$ cat src/rtl/t_strobe_debounce.sv
// ---------------------------------------------------------------------------
// t_strobe_debounce
//   Turns a raw, bouncy push-button into a clean debounced level plus a
//   single-cycle T strobe (one per accepted press) for a downstream toggle
//   flip-flop clocked on the same Clk.
//
//   Clk        in   system clock, all state on rising edge
//   reset      in   asynchronous, active-high reset
//   btn_in     in   raw button, asynchronous to Clk, may bounce
//   T          out  registered one-cycle strobe per accepted press
//   btn_level  out  registered debounced button level
//   busy       out  1 while a level change is being qualified
//
//   state        | meaning
//   IDLE         | button released and stable
//   PRESS_WAIT   | synchronized button high, counting stable cycles
//   PRESSED      | press accepted, button held
//   RELEASE_WAIT | synchronized button low, counting stable cycles
// ---------------------------------------------------------------------------
module t_strobe_debounce #(
  parameter int DEBOUNCE_CYCLES = 4,
  parameter int CNT_W           = 4
) (
  input  logic Clk,
  input  logic reset,
  input  logic btn_in,
  output logic T,
  output logic btn_level,
  output logic busy
);

  localparam logic [1:0] IDLE         = 2'd0;
  localparam logic [1:0] PRESS_WAIT   = 2'd1;
  localparam logic [1:0] PRESSED      = 2'd2;
  localparam logic [1:0] RELEASE_WAIT = 2'd3;

  localparam logic [CNT_W-1:0] CNT_LAST = CNT_W'(DEBOUNCE_CYCLES - 1);

  logic             s1_q, s1_d;
  logic             btn_s_q, btn_s_d;
  logic [1:0]       state_q, state_d;
  logic [CNT_W-1:0] cnt_q, cnt_d;
  logic             t_q, t_d;
  logic             level_q, level_d;
  logic             busy_q, busy_d;

  always_comb begin
    s1_d    = btn_in;
    btn_s_d = s1_q;
    state_d = state_q;
    cnt_d   = cnt_q;
    t_d     = 1'b0;

    case (state_q)
      IDLE: begin
        if (btn_s_q) begin
          state_d = PRESS_WAIT;
          cnt_d   = '0;
        end
      end
      PRESS_WAIT: begin
        if (!btn_s_q) begin
          state_d = IDLE;
        end else if (cnt_q == CNT_LAST) begin
          state_d = PRESSED;
          t_d     = 1'b1;
        end else begin
          cnt_d = cnt_q + CNT_W'(1);
        end
      end
      PRESSED: begin
        if (!btn_s_q) begin
          state_d = RELEASE_WAIT;
          cnt_d   = '0;
        end
      end
      RELEASE_WAIT: begin
        // A high sample here is release bounce: back to PRESSED without a strobe.
        if (btn_s_q) begin
          state_d = PRESSED;
        end else if (cnt_q == CNT_LAST) begin
          state_d = IDLE;
        end else begin
          cnt_d = cnt_q + CNT_W'(1);
        end
      end
      default: begin
        state_d = IDLE;
        cnt_d   = '0;
      end
    endcase

    // Outputs are decoded from the next state so they register on the same
    // edge as the state change.
    level_d = (state_d == PRESSED) || (state_d == RELEASE_WAIT);
    busy_d  = (state_d == PRESS_WAIT) || (state_d == RELEASE_WAIT);
  end

  always_ff @(posedge Clk or posedge reset) begin
    if (reset) begin
      s1_q    <= 1'b0;
      btn_s_q <= 1'b0;
      state_q <= IDLE;
      cnt_q   <= '0;
      t_q     <= 1'b0;
      level_q <= 1'b0;
      busy_q  <= 1'b0;
    end else begin
      s1_q    <= s1_d;
      btn_s_q <= btn_s_d;
      state_q <= state_d;
      cnt_q   <= cnt_d;
      t_q     <= t_d;
      level_q <= level_d;
      busy_q  <= busy_d;
    end
  end

  assign T         = t_q;
  assign btn_level = level_q;
  assign busy      = busy_q;

endmodule

$ cat config.mk
export PLATFORM = ihp-sg13g2
export DESIGN_NAME = t_strobe_debounce
export DESIGN_NICKNAME = d
export VERILOG_FILES = /design/src/rtl/t_strobe_debounce.sv
export SDC_FILE = /design/constraint.sdc
export NUM_CORES = 1
export LEC_CHECK = 0
export ABC_AREA = 1
export BUFFER_PORTS_ARGS = -buffer_cell sg13g2_buf_2
export CORE_AREA = 18 18 81 84
export DETAILED_ROUTE_END_ITERATION = 10
export DIE_AREA = 0 0 99 102
export GPL_ROUTABILITY_DRIVEN = 0
export PLACE_DENSITY = 0.39
export SLEW_MARGIN = 40
export SYNTH_ARGS = -nofsm -noshare
export SYNTH_HDL_FRONTEND = slang
export SYNTH_SLANG_ARGS = --single-unit
$ cat constraint.sdc
create_clock -name Clk -period 0.8 [get_ports Clk]
set_input_delay 0.04 -clock Clk [delete_from_list [all_inputs] [get_ports Clk]]
set_output_delay 0.04 -clock Clk [all_outputs]
set_load 0.01 [all_outputs]
Yosys cells after proc, flatten, opt, wreduce, memory -nomap -nowiden --
Index checks and enable logic that the tools add are counted.
Word-level totals: flip-flop bits (word level) 11, logic and storage cells 39
Operators by class: $add $sub $neg 1, equality and inequality tests 11, mux-type cells 16, reductions and logical operators 4
Operators by type and width (count):
- 4-bit two-way mux | 5
- 4-bit case mux with 4 select lines | 1
- 2-bit two-way mux | 6
- 2-bit == test, second input constant | 4
- 2-bit inequality test, second input constant | 4
- 2-bit case mux with 4 select lines | 1
- 4-bit by 1-bit adder with 4-bit output, second input constant | 1
- 2-bit by 1-bit == test with 1-bit output, second input constant | 2
- 4-bit by 2-bit == test with 1-bit output, second input constant | 1
- 4-bit AND reduction | 1
- 1-bit two-way mux | 3
- 2-bit logical NOT | 1
- 1-bit logical OR | 2

Depth between registers and ports, before layout --
Gate-level depths: netlist of the first run.
word-level depth 6, gate-level depth with buffers 7, depth with buffers taken out 7

Worst setup path before layout of the first run --
Ideal clock, no wire load.
path type flip-flop to flip-flop, from register state_q[0], to register cnt_q[1], library setup time 0.118 ns, arrival 0.627 ns, required time 0.682 ns, slack 0.055 ns, cell stages (with the launch flop) 8, buffers on the path 0, cell sequence dfrbpq_1 > inv_2 > nor2_1 > nor2b_2 > nor2_2 > inv_2 > nand2_1 > nand2_1
Between the ends: cells in the longest elaborated chain, start to end 3, elaborated cells between the ends (all ways) 10, classes of those cells 7 x eq/ne; 1 x mux; 2 x reduce/logical
RTL lines:
- start: declaration | RTL line 41 | logic [1:0] state_q, state_d;
- start signal: assignment | RTL line 111 | state_q <= state_d;
- 2-bit == test (tied with other cells) | RTL line 54 | case (state_q)
- 2-bit inequality test (no source line)
- 4-bit AND reduction (no source line)
- end signal: assignment | RTL line 112 | cnt_q <= cnt_d;
- end: declaration | RTL line 42 | logic [CNT_W-1:0] cnt_q, cnt_d;
Several ways; a longest one is shown, not always the timed one. A chain may end at the register's enable or synchronous reset.

Worst setup path in the final report of the first run --
from register cnt_q[2], to register cnt_q[1]
Between the ends: cells in the longest elaborated chain, start to end 4, elaborated cells between the ends (all ways) 5, classes of those cells 1 x eq/ne; 4 x mux
RTL lines (RTL line):
- 4-bit by 2-bit == test with 1-bit output (*) | 64, 81
- 4-bit two-way mux (*)
- 4-bit two-way mux, on equally long branches
- 4-bit case mux with 4 select lines (*)
Mark *: on every way between the ends. The rest lies on a longest branch, timed or not. The select of a mux whose other input is x is not followed.

==> impl_metrics.py, run 1 <==
metrics = {
    "run_status": {
        "status": "finished, final reports clean",
    },
    "finish": {
        "utilization_pct": 22.17,
        "syn_to_final_growth_pct": 23.74,
        "antenna_cells": 0,
        "final_cells": 58,
        "layout-drive-gt1-share_pct": 43.10,
        "nets": 62,
    },
    "clocking": {
        "cts_max_level": 1,
        "cts_buffer_depth": 2,
        "cts.sinks": 9,
        "tritoncts": "built",
        "cts_made_buffers": 3,
        "root_buffer": "buf_2",
        "clk_latency_ps": 160,
        "postCtsSetupRepairBufs": 0,
        "cts.clk_slew.worst_paths_ps": 60,
    },
    "routing": {
        "drt_iter0_markers": 15,
        "vias": 298,
        "route.detailed.drc": 0,
        "first_pass_iters": 4,
        "via_per_inst": 5.138,
        "detail_route.wl_per_cell_um": 17.71,
        "route.antenna.remaining_nets": 0,
        "wirelength_um": 1027,
    },
    "die": {
        "ios": 6,
        "taps": 0,
        "start_util_pct": 17.92,
        "num_rows": 17,
        "die-width_um": 99,
        "dieArea_um2": 10100,
        "die_y_um": 102,
        "core_region_area_um2": 4010,
    },
    "setup_path": {
        "critPathKind": "flop to flop",
        "endpoint_kind": "flop",
        "critPathArrivalTime_ps": 830,
        "critPathTopFamily": "simple AND/OR/NAND/NOR gates",
        "path_depth": 6,
        "slowest_stage": "dfrbpq_1",
        "crit_fanout": 7,
        "crit_path_max_incr_delay_ps": 200,
        "r2r_cells": 6,
        "cp_common_cell": "nand3_1",
        "cp_cell_sequence": "inv_2 -> nand3_1 -> nor2b_2 -> nor2_2 -> nand3_1 -> nand2_2",
        "reg2reg_setup_slack_ps": 20,
        "path_buf_inv": 1,
        "start_kind": "flop",
        "cp.required_ps": 840,
    },
    "global_routing": {
        "grt_pass1_wl_um": 1785,
        "grt_max_degree": 8,
        "grt.total_usage_pct": 1.773,
        "antenna_found_initial": 0,
        "grt_pass1_vias": 314,
        "grt.overflow.total": 0,
    },
    "power_and_ir_drop": {
        "leakage_nw": 196.5,
        "power_w": 0.001359,
        "power_frac_seq_pct": 59.5,
        "p_int_w": 0.001005,
        "p_per_area_nw_per_um2": 1529,
        "clock_power_share_pct": 12.8,
        "vdd_drop_max_mv": 9.460,
        "switching_share_pct": 26.03,
        "p_comb_share_pct": 27.7,
        "power.switching_w": 0.0003539,
    },
    "min_path": {
        "hold_path_class": "primary input to async pin",
    },
    "sta": {
        "clock_skew_ps": 4.091,
        "slew_violations": 0,
        "hold_viol": 0,
        "relSlewSlack_pct": 93.93,
        "period_share_pct": 97.92,
        "drv_fanout": 0,
        "rsz0062_at_grt": "yes",
        "whs_ps": 143.6,
        "setup_viol": 0,
        "fin_crit_ps": 783.4,
        "tightest_slew_ps": 152.1,
        "fmax_mhz": 1277,
        "finalSetupTns_ps": 0,
    },
    "synthesis": {
        "yosysSeqAreaShare_pct": 61.36,
        "synth.distinct_cells": 13,
        "muxShareOfSynthArea_pct": 0,
        "synthCells": 43,
        "synth-xor-area-share_pct": 4.040,
        "syn_avg_cell_area_um2": 16.71,
        "ys_seq_elements": 9,
        "netlist_area_um2": 718.5,
        "synth_warnings": 1,
        "syn_nets": 46,
        "synth_compound_area_share_pct": 6.313,
        "synthSimpleGateAreaFrac_pct": 21.46,
        "synth_comb_area_leader": "simple AND/OR/NAND/NOR gates",
    },
    "place": {
        "port_buffers": 5,
        "dpl.hpwl_um": 765.4,
        "dp.cells": 53,
    },
    "flow_run": {
        "drv_cap": 0,
    },
}
-- area by class of cell --
type,instances,area [um2]
Inverter,8,50.80
Sequential cell,9,444.5
Multi-Input combinational cell,26,259.5
Fill cell,296,3121
Timing Repair Buffer,11,101.6
Clock buffer,3,27.22
Clock inverter,1,5.443
-- cells in the final DEF (no fill, tap or decap) --
master         instances
nand3_1                2
nor3_1                 1
nor2_1                 3
nor3_2                 1
buf_2                 10
nand2_2                4
a21oi_2                1
dfrbpq_1               7
nand2_1                5
buf_1                  3
dfrbpq_2               2
nor2b_2                1
dlygate4sd3_1          1
nor2_2                 2
xor2_1                 1
inv_1                  5
a21oi_1                2
o21ai_1                2
xnor2_1                1
inv_2                  4
-- worst register-to-register path, delay by kind of cell (launching register included) --
family	cells	stage delay, ps
buf+inv	1	40
simple gates	5	420
flops	1	200
-- Yosys cell counts, drive strengths merged --
library cell  instances  area [um2]
nand2                 9       65.32
xnor2                 1       14.52
nor2b                 1       12.70
xor2                  1       14.52
o21ai                 2       18.14
nor3                  2       18.14
dfrbpq                9       440.9
nand3                 2       18.14
inv                   8       48.99
nor2                  5       39.92
a21oi                 3       27.22
-- worst paths after layout --
check                          from  endpoint
min in group Clk            btn_s_d   btn_s_q
min                           reset  cnt_q[3]
max reg2reg                cnt_q[2]  cnt_q[1]
max                        cnt_q[2]  cnt_q[1]
max in group asynchronous     reset  cnt_q[2]
min reg2reg                 btn_s_d   btn_s_q
-- per-layer routing --
layer | wire, um | track usage, % | up-vias | part of all wire (%)
Metal1 | - | - | 170 | -
Metal3 | 480 | 3.122 | 0 | 47
Metal5 | 0 | 0 | - | 0
Metal4 | 0 | 0 | 0 | 0
Metal2 | 546 | 4.043 | 128 | 53
-- state kept, by name, summed over array words and instances (netlist names) --
name     count
state_q      2
btn_s_d      1
btn_s_q      1
T            1
cnt_q        4
-- what timing repair did --
| item | CTS | global route |
|---|---|---|
| hold endpoints to repair | 1 | 0 |
| endpoints found under the setup margin | 0 | 6 |
| gates resized for setup | 0 | 11 |
| hold buffers | 1 | 0 |
-- per-stage QoR --
| stage | setup slack [ps] | cell area (um2) |
|---|---|---|
| final | 16.61 | 889.1 |
| after global routing | -41.33 | 889.1 |
| after CTS | 18.03 | 851.0 |
| after detailed placement | 42.93 | 802.0 |
| after global placement | 41.16 | 802.0 |
| after floorplan | 55.01 | 718.5 |
-- logic make-up (layout without fill, tap and decap cells) --
family / after synthesis / in the layout
compound gates: 5 / 5
simple gates: 19 / 19
flops: 9 / 9
xor+xnor: 2 / 2
buf+inv: 8 / 23
-- power by group through the flow --
stage,clock [W],combinational [W],sequential (W)
6_report,0.000175,0.000377,0.000808
5_1_grt,0.000216,0.000422,0.000814
3_3_place_gp,0,0.000343,0.000813
2_1_floorplan,0,0.000207,0.000827
3_5_place_dp,0,0.000343,0.000814
4_1_cts,0.000180,0.000350,0.000803
Power figures use the tool's default switching activity.
==> inputs of run 2 (changes only) <==
--- a/config.mk
+++ b/config.mk
@@ -11,6 +11,7 @@
 export DETAILED_ROUTE_END_ITERATION = 10
 export DIE_AREA = 0 0 99 102
 export GPL_ROUTABILITY_DRIVEN = 0
+export GPL_TIMING_DRIVEN = 0
 export PLACE_DENSITY = 0.39
 export SLEW_MARGIN = 40
 export SYNTH_ARGS = -nofsm -noshare
==> impl_metrics.py, run 2 (synthesized netlist as in run 1, its figures left out) <==
metrics = {
    "clocking": {
        "clk_latency_ps": 160,
        "cts.clk_slew.worst_paths_ps": 60,
        "cts_max_level": 1,
        "tritoncts": "built",
        "cts_buffer_depth": 2,
        "cts_made_buffers": 3,
        "cts.sinks": 9,
        "root_buffer": "buf_2",
    },
    "routing": {
        "drt_iter0_markers": 38,
        "via_per_inst": 5.053,
        "detail_route.wl_per_cell_um": 18.07,
        "first_pass_iters": 5,
        "vias": 288,
        "wirelength_um": 1030,
        "route.antenna.remaining_nets": 0,
        "route.detailed.drc": 0,
    },
    "die": {
        "die-width_um": 99,
        "core_region_area_um2": 4010,
        "die_y_um": 102,
        "ios": 6,
        "num_rows": 17,
        "dieArea_um2": 10100,
        "start_util_pct": 17.92,
        "taps": 0,
    },
    "setup_path": {
        "cp.required_ps": 850,
        "critPathArrivalTime_ps": 830,
        "r2r_start": "state_q[0]",
        "critPathKind": "flop to flop",
        "startpoint": "state_q[0]",
        "endpoint_kind": "flop",
        "crit_fanout": 5,
        "start_kind": "flop",
    },
    "global_routing": {
        "grt_pass1_vias": 293,
        "grt.total_usage_pct": 1.700,
        "grt_max_degree": 9,
        "grt_pass1_wl_um": 1663,
        "use_metal2_pct": 4.184,
        "grt.overflow.total": 0,
        "metal4_usage_pct": 0,
        "antenna_found_initial": 0,
        "top_usage_layer": "Metal2",
        "grt_use_metal3_pct": 2.750,
    },
    "place": {
        "port_buffers": 5,
        "dpl.hpwl_um": 764.7,
        "dp.cells": 49,
    },
    "finish": {
        "nets": 61,
        "syn_to_final_growth_pct": 20.45,
        "layout-drive-gt1-share_pct": 33.33,
        "top_register": "cnt_q",
        "largest_register_ffs": 4,
        "final_cell_mix": "9 x nand2_1, 9 x buf_2, 6 x dfrbpq_1, 6 x inv_1, 4 x nor2_1",
        "final_cells": 57,
        "antenna_cells": 0,
        "top_regs": "cnt_q x4, state_q x2",
    },
    "power_and_ir_drop": {
        "power_w": 0.001334,
        "p_per_area_nw_per_um2": 1542,
        "leakage_nw": 198.3,
        "vdd_drop_max_mv": 8.662,
    },
    "sta": {
        "tightest_slew_ps": 233.4,
        "clock_skew_ps": 2.353,
        "rsz0062_at_grt": "yes",
        "relSlewSlack_pct": 90.69,
        "drv_fanout": 0,
        "setup_viol": 0,
        "period_share_pct": 97.46,
        "fmax_mhz": 1283,
        "slew_violations": 0,
        "hold_viol": 0,
        "whs_ps": 88.00,
        "fin_crit_ps": 779.7,
    },
    "min_path": {
        "hold_path_class": "primary input to async pin",
    },
    "flow_run": {
        "drv_cap": 0,
    },
    "run_status": {
        "status": "finished, final reports clean",
    },
}
-- run 2: per-stage QoR --
| step | instance area [um2] | util, % | worst slack [ps] | setup TNS, ps |
|---|---|---|---|---|
| final | 865.5 | 21.58 | 20.29 | 0 |
| after global routing | 865.5 | 21.58 | -48.84 | -202.1 |
| after CTS | 827.4 | 20.63 | 14.42 | 0 |
| after detailed placement | 771.1 | 19.23 | -6.213 | -11.54 |
| after global placement | 763.9 | 19.05 | -11.30 | -18.51 |
| after floorplan | 718.5 | - | 55.01 | 0 |
-- run 2: layout make-up --
cell class / count / area [um2]
Clock buffer: 3 / 27.22
Clock inverter: 1 / 5.443
Fill cell: 288 / 3144
Inverter: 8 / 52.62
Multi-Input combinational cell: 26 / 241.3
Sequential cell: 9 / 446.3
Timing Repair Buffer: 10 / 92.53
-- run 2: repair_timing --
item | in CTS | in global routing
gates resized for setup | 0 | 7
setup buffers | 1 | 2
pin swaps | 0 | 3
endpoints found under the setup margin | 3 | 6
endpoints found under the hold margin | 1 | 0
hold buffers | 1 | 0
-- run 2: final timing paths --
| kind | end | slack [ps] | cells past startpoint |
|---|---|---|---|
| setup / recovery | state_q[1] | 20 | 6 |
| hold / removal | state_q[1] | 90 | 2 |
| setup reg to reg | state_q[1] | 20 | 6 |
| hold reg to reg | btn_s_q | 200 | 0 |
| max in group asynchronous | state_q[0] | 420 | 3 |
| min in group Clk | btn_s_q | 200 | 0 |
-- run 2: power by group --
group | switching [W] | internal (W)
clock | 0.000103 | 0.0000784
combinational | 0.000179 | 0.000145
sequential | 0.0000584 | 0.000770
-- run 2: metal layers --
| metal | wire, um | up-vias |
|---|---|---|
| Metal2 | 554 | 114 |
| Metal3 | 461 | 4 |
| Metal5 | 0 | - |
| Metal1 | - | 170 |
| Metal4 | 14 | 0 |
-- run 2: worst max-delay path, stage by stage (launching register included) --
cell      delay, ps
dfrbpq_1        200
inv_2            60
nor2_1           60
nor2b_2         130
buf_2           110
buf_1            70
a21oi_2          50
==> inputs of run 3 (changes only) <==
--- a/config.mk
+++ b/config.mk
@@ -8,10 +8,12 @@
 export ABC_AREA = 1
 export BUFFER_PORTS_ARGS = -buffer_cell sg13g2_buf_2
 export CORE_AREA = 18 18 81 84
+export CTS_BUF_LIST = sg13g2_buf_4
 export DETAILED_ROUTE_END_ITERATION = 10
 export DIE_AREA = 0 0 99 102
 export GPL_ROUTABILITY_DRIVEN = 0
 export GPL_TIMING_DRIVEN = 0
+export HOLD_SLACK_MARGIN = 0.15
 export PLACE_DENSITY = 0.39
 export SLEW_MARGIN = 40
 export SYNTH_ARGS = -nofsm -noshare
==> impl_metrics.py, run 3 (synthesized netlist as in run 1, its figures left out) <==
metrics = {
    "clocking": {
        "cts.sinks": 9,
        "root_buffer": "buf_4",
        "cts_made_buffers": 3,
        "clk_latency_ps": 170,
        "tritoncts": "built",
        "cts.clk_slew.worst_paths_ps": 40,
        "cts_max_level": 1,
        "cts_buffer_depth": 2,
    },
    "setup_path": {
        "slowest_stage": "dfrbpq_1",
        "start_kind": "flop",
        "crit_fanout": 7,
        "path_buf_inv": 1,
        "endpoint_kind": "flop",
        "cp_cell_sequence": "xnor2_1 -> nor2_2 -> inv_2 -> nand2_1 -> nand2_1",
        "critPathTopFamily": "simple AND/OR/NAND/NOR gates",
        "critPathArrivalTime_ps": 840,
        "cp.required_ps": 850,
        "critPathKind": "flop to flop",
        "crit_path_max_incr_delay_ps": 220,
        "cp_common_cell": "nand2_1",
    },
    "run_status": {
        "status": "finished, final reports clean",
    },
    "finish": {
        "final_common_cell": "nand2_1",
        "top_regs": "cnt_q x4, state_q x2",
        "syn_to_final_growth_pct": 24.75,
        "nets": 61,
        "top_register": "cnt_q",
        "multi_input_area_um2": 244.9,
        "post-route-cell-area_um2": 896.3,
        "antenna_cells": 0,
        "final_cell_mix": "9 x nand2_1, 7 x buf_2, 6 x dfrbpq_1, 6 x inv_1",
        "num-fill-cells": 289,
        "layout-drive-gt1-share_pct": 36.84,
        "largest_register_ffs": 4,
        "regArea_um2": 446.3,
    },
    "global_routing": {
        "grt.total_usage_pct": 1.794,
        "grt.overflow.total": 0,
        "antenna_found_initial": 0,
        "grt_pass1_vias": 301,
        "grt_pass1_wl_um": 1692,
        "grt_max_degree": 9,
    },
    "power_and_ir_drop": {
        "p_comb_share_pct": 23.8,
        "p_per_area_nw_per_um2": 1586,
        "p_int_w": 0.001065,
        "vdd_drop_max_mv": 3.636,
        "power_frac_seq_pct": 59.0,
        "power.switching_w": 0.0003569,
        "switching_share_pct": 25.10,
        "clock_power_share_pct": 17.3,
        "leakage_nw": 196.8,
    },
    "sta": {
        "tightest_slew_ps": 153.3,
        "setup_viol": 0,
        "finalSetupTns_ps": 0,
        "period_share_pct": 98.05,
        "clock_skew_ps": 2.650,
        "fin_crit_ps": 784.4,
        "rsz0062_at_grt": "yes",
        "fmax_mhz": 1275,
        "drv_fanout": 0,
        "hold_viol": 0,
        "relSlewSlack_pct": 93.89,
        "whs_ps": 199.3,
        "slew_violations": 0,
    },
    "routing": {
        "wirelength_um": 1082,
        "route.antenna.remaining_nets": 0,
        "vias": 297,
        "via_per_inst": 5.211,
        "detail_route.wl_per_cell_um": 18.98,
        "route.detailed.drc": 0,
        "drt_iter0_markers": 24,
        "first_pass_iters": 2,
    },
    "flow_run": {
        "drv_cap": 0,
    },
    "die": {
        "start_util_pct": 17.92,
        "core_region_area_um2": 4010,
        "num_rows": 17,
        "die-width_um": 99,
        "die_y_um": 102,
        "ios": 6,
        "dieArea_um2": 10100,
        "taps": 0,
    },
    "place": {
        "placed_cell_area_um2": 771.1,
        "dpl.hpwl_um": 764.7,
        "port_buffers": 5,
    },
    "min_path": {
        "hold_path_class": "flop to flop",
    },
}
==> run 3: through the flow <==
step | utilization, % | instances | setup slack, ps | power, W
after floorplan | - | 43 | 55.01 | 0.001034
after global placement | 19.05 | 48 | -11.30 | 0.001125
after detailed placement | 19.23 | 49 | -6.213 | 0.001132
after CTS | 21.49 | 56 | 10.60 | 0.001389
after global routing | 22.35 | 57 | -44.23 | 0.001497
final | 22.35 | 57 | 15.61 | 0.001422
==> run 3: area by class of cell <==
| type | count | share of cell area [%] |
|---|---|---|
| repair buffers | 10 | 11.54 |
| clock buffers | 3 | 4.858 |
| inverters | 8 | 5.870 |
| clock inverters | 1 | 0.6073 |
| flip-flops and latches | 9 | 49.80 |
| multi-input cells | 26 | 27.33 |
==> run 3: metal layers <==
| layer | vias up | wire length (um) | GRT usage (%) |
|---|---|---|---|
| Metal3 | 2 | 475 | 2.824 |
| Metal4 | 0 | 3 | 0 |
| Metal1 | 169 | - | - |
| Metal2 | 126 | 604 | 4.513 |
| Metal5 | - | 0 | 0 |
==> run 3: power groups by stage <==
stage                     Combinational (W)  Sequential (W)  Clock [W]
after detailed placement           0.000308        0.000824          0
after floorplan                    0.000207        0.000827          0
after CTS                          0.000321        0.000817   0.000251
after global placement             0.000299        0.000826          0
after global routing               0.000378        0.000846   0.000273
final                              0.000338        0.000838   0.000246
==> run 3: worst paths after layout <==
check                           start          to  slack [ps]  cells past startpoint
min                           btn_s_d     btn_s_q         200                      0
max                        state_q[1]    cnt_q[3]          20                      5
max reg2reg                state_q[1]    cnt_q[3]          20                      5
max in group asynchronous       reset  state_q[0]         140                      4
min in group asynchronous       reset  state_q[1]         460                      3
min reg2reg                   btn_s_d     btn_s_q         200                      0
==> run 3: repair_timing <==
action | CTS | global route
setup buffers | 1 | 1
endpoints found under the hold margin | 2 | 0
setup endpoints to repair | 3 | 9
gates resized for setup | 0 | 8
hold buffers | 2 | 0
pin swaps | 0 | 2
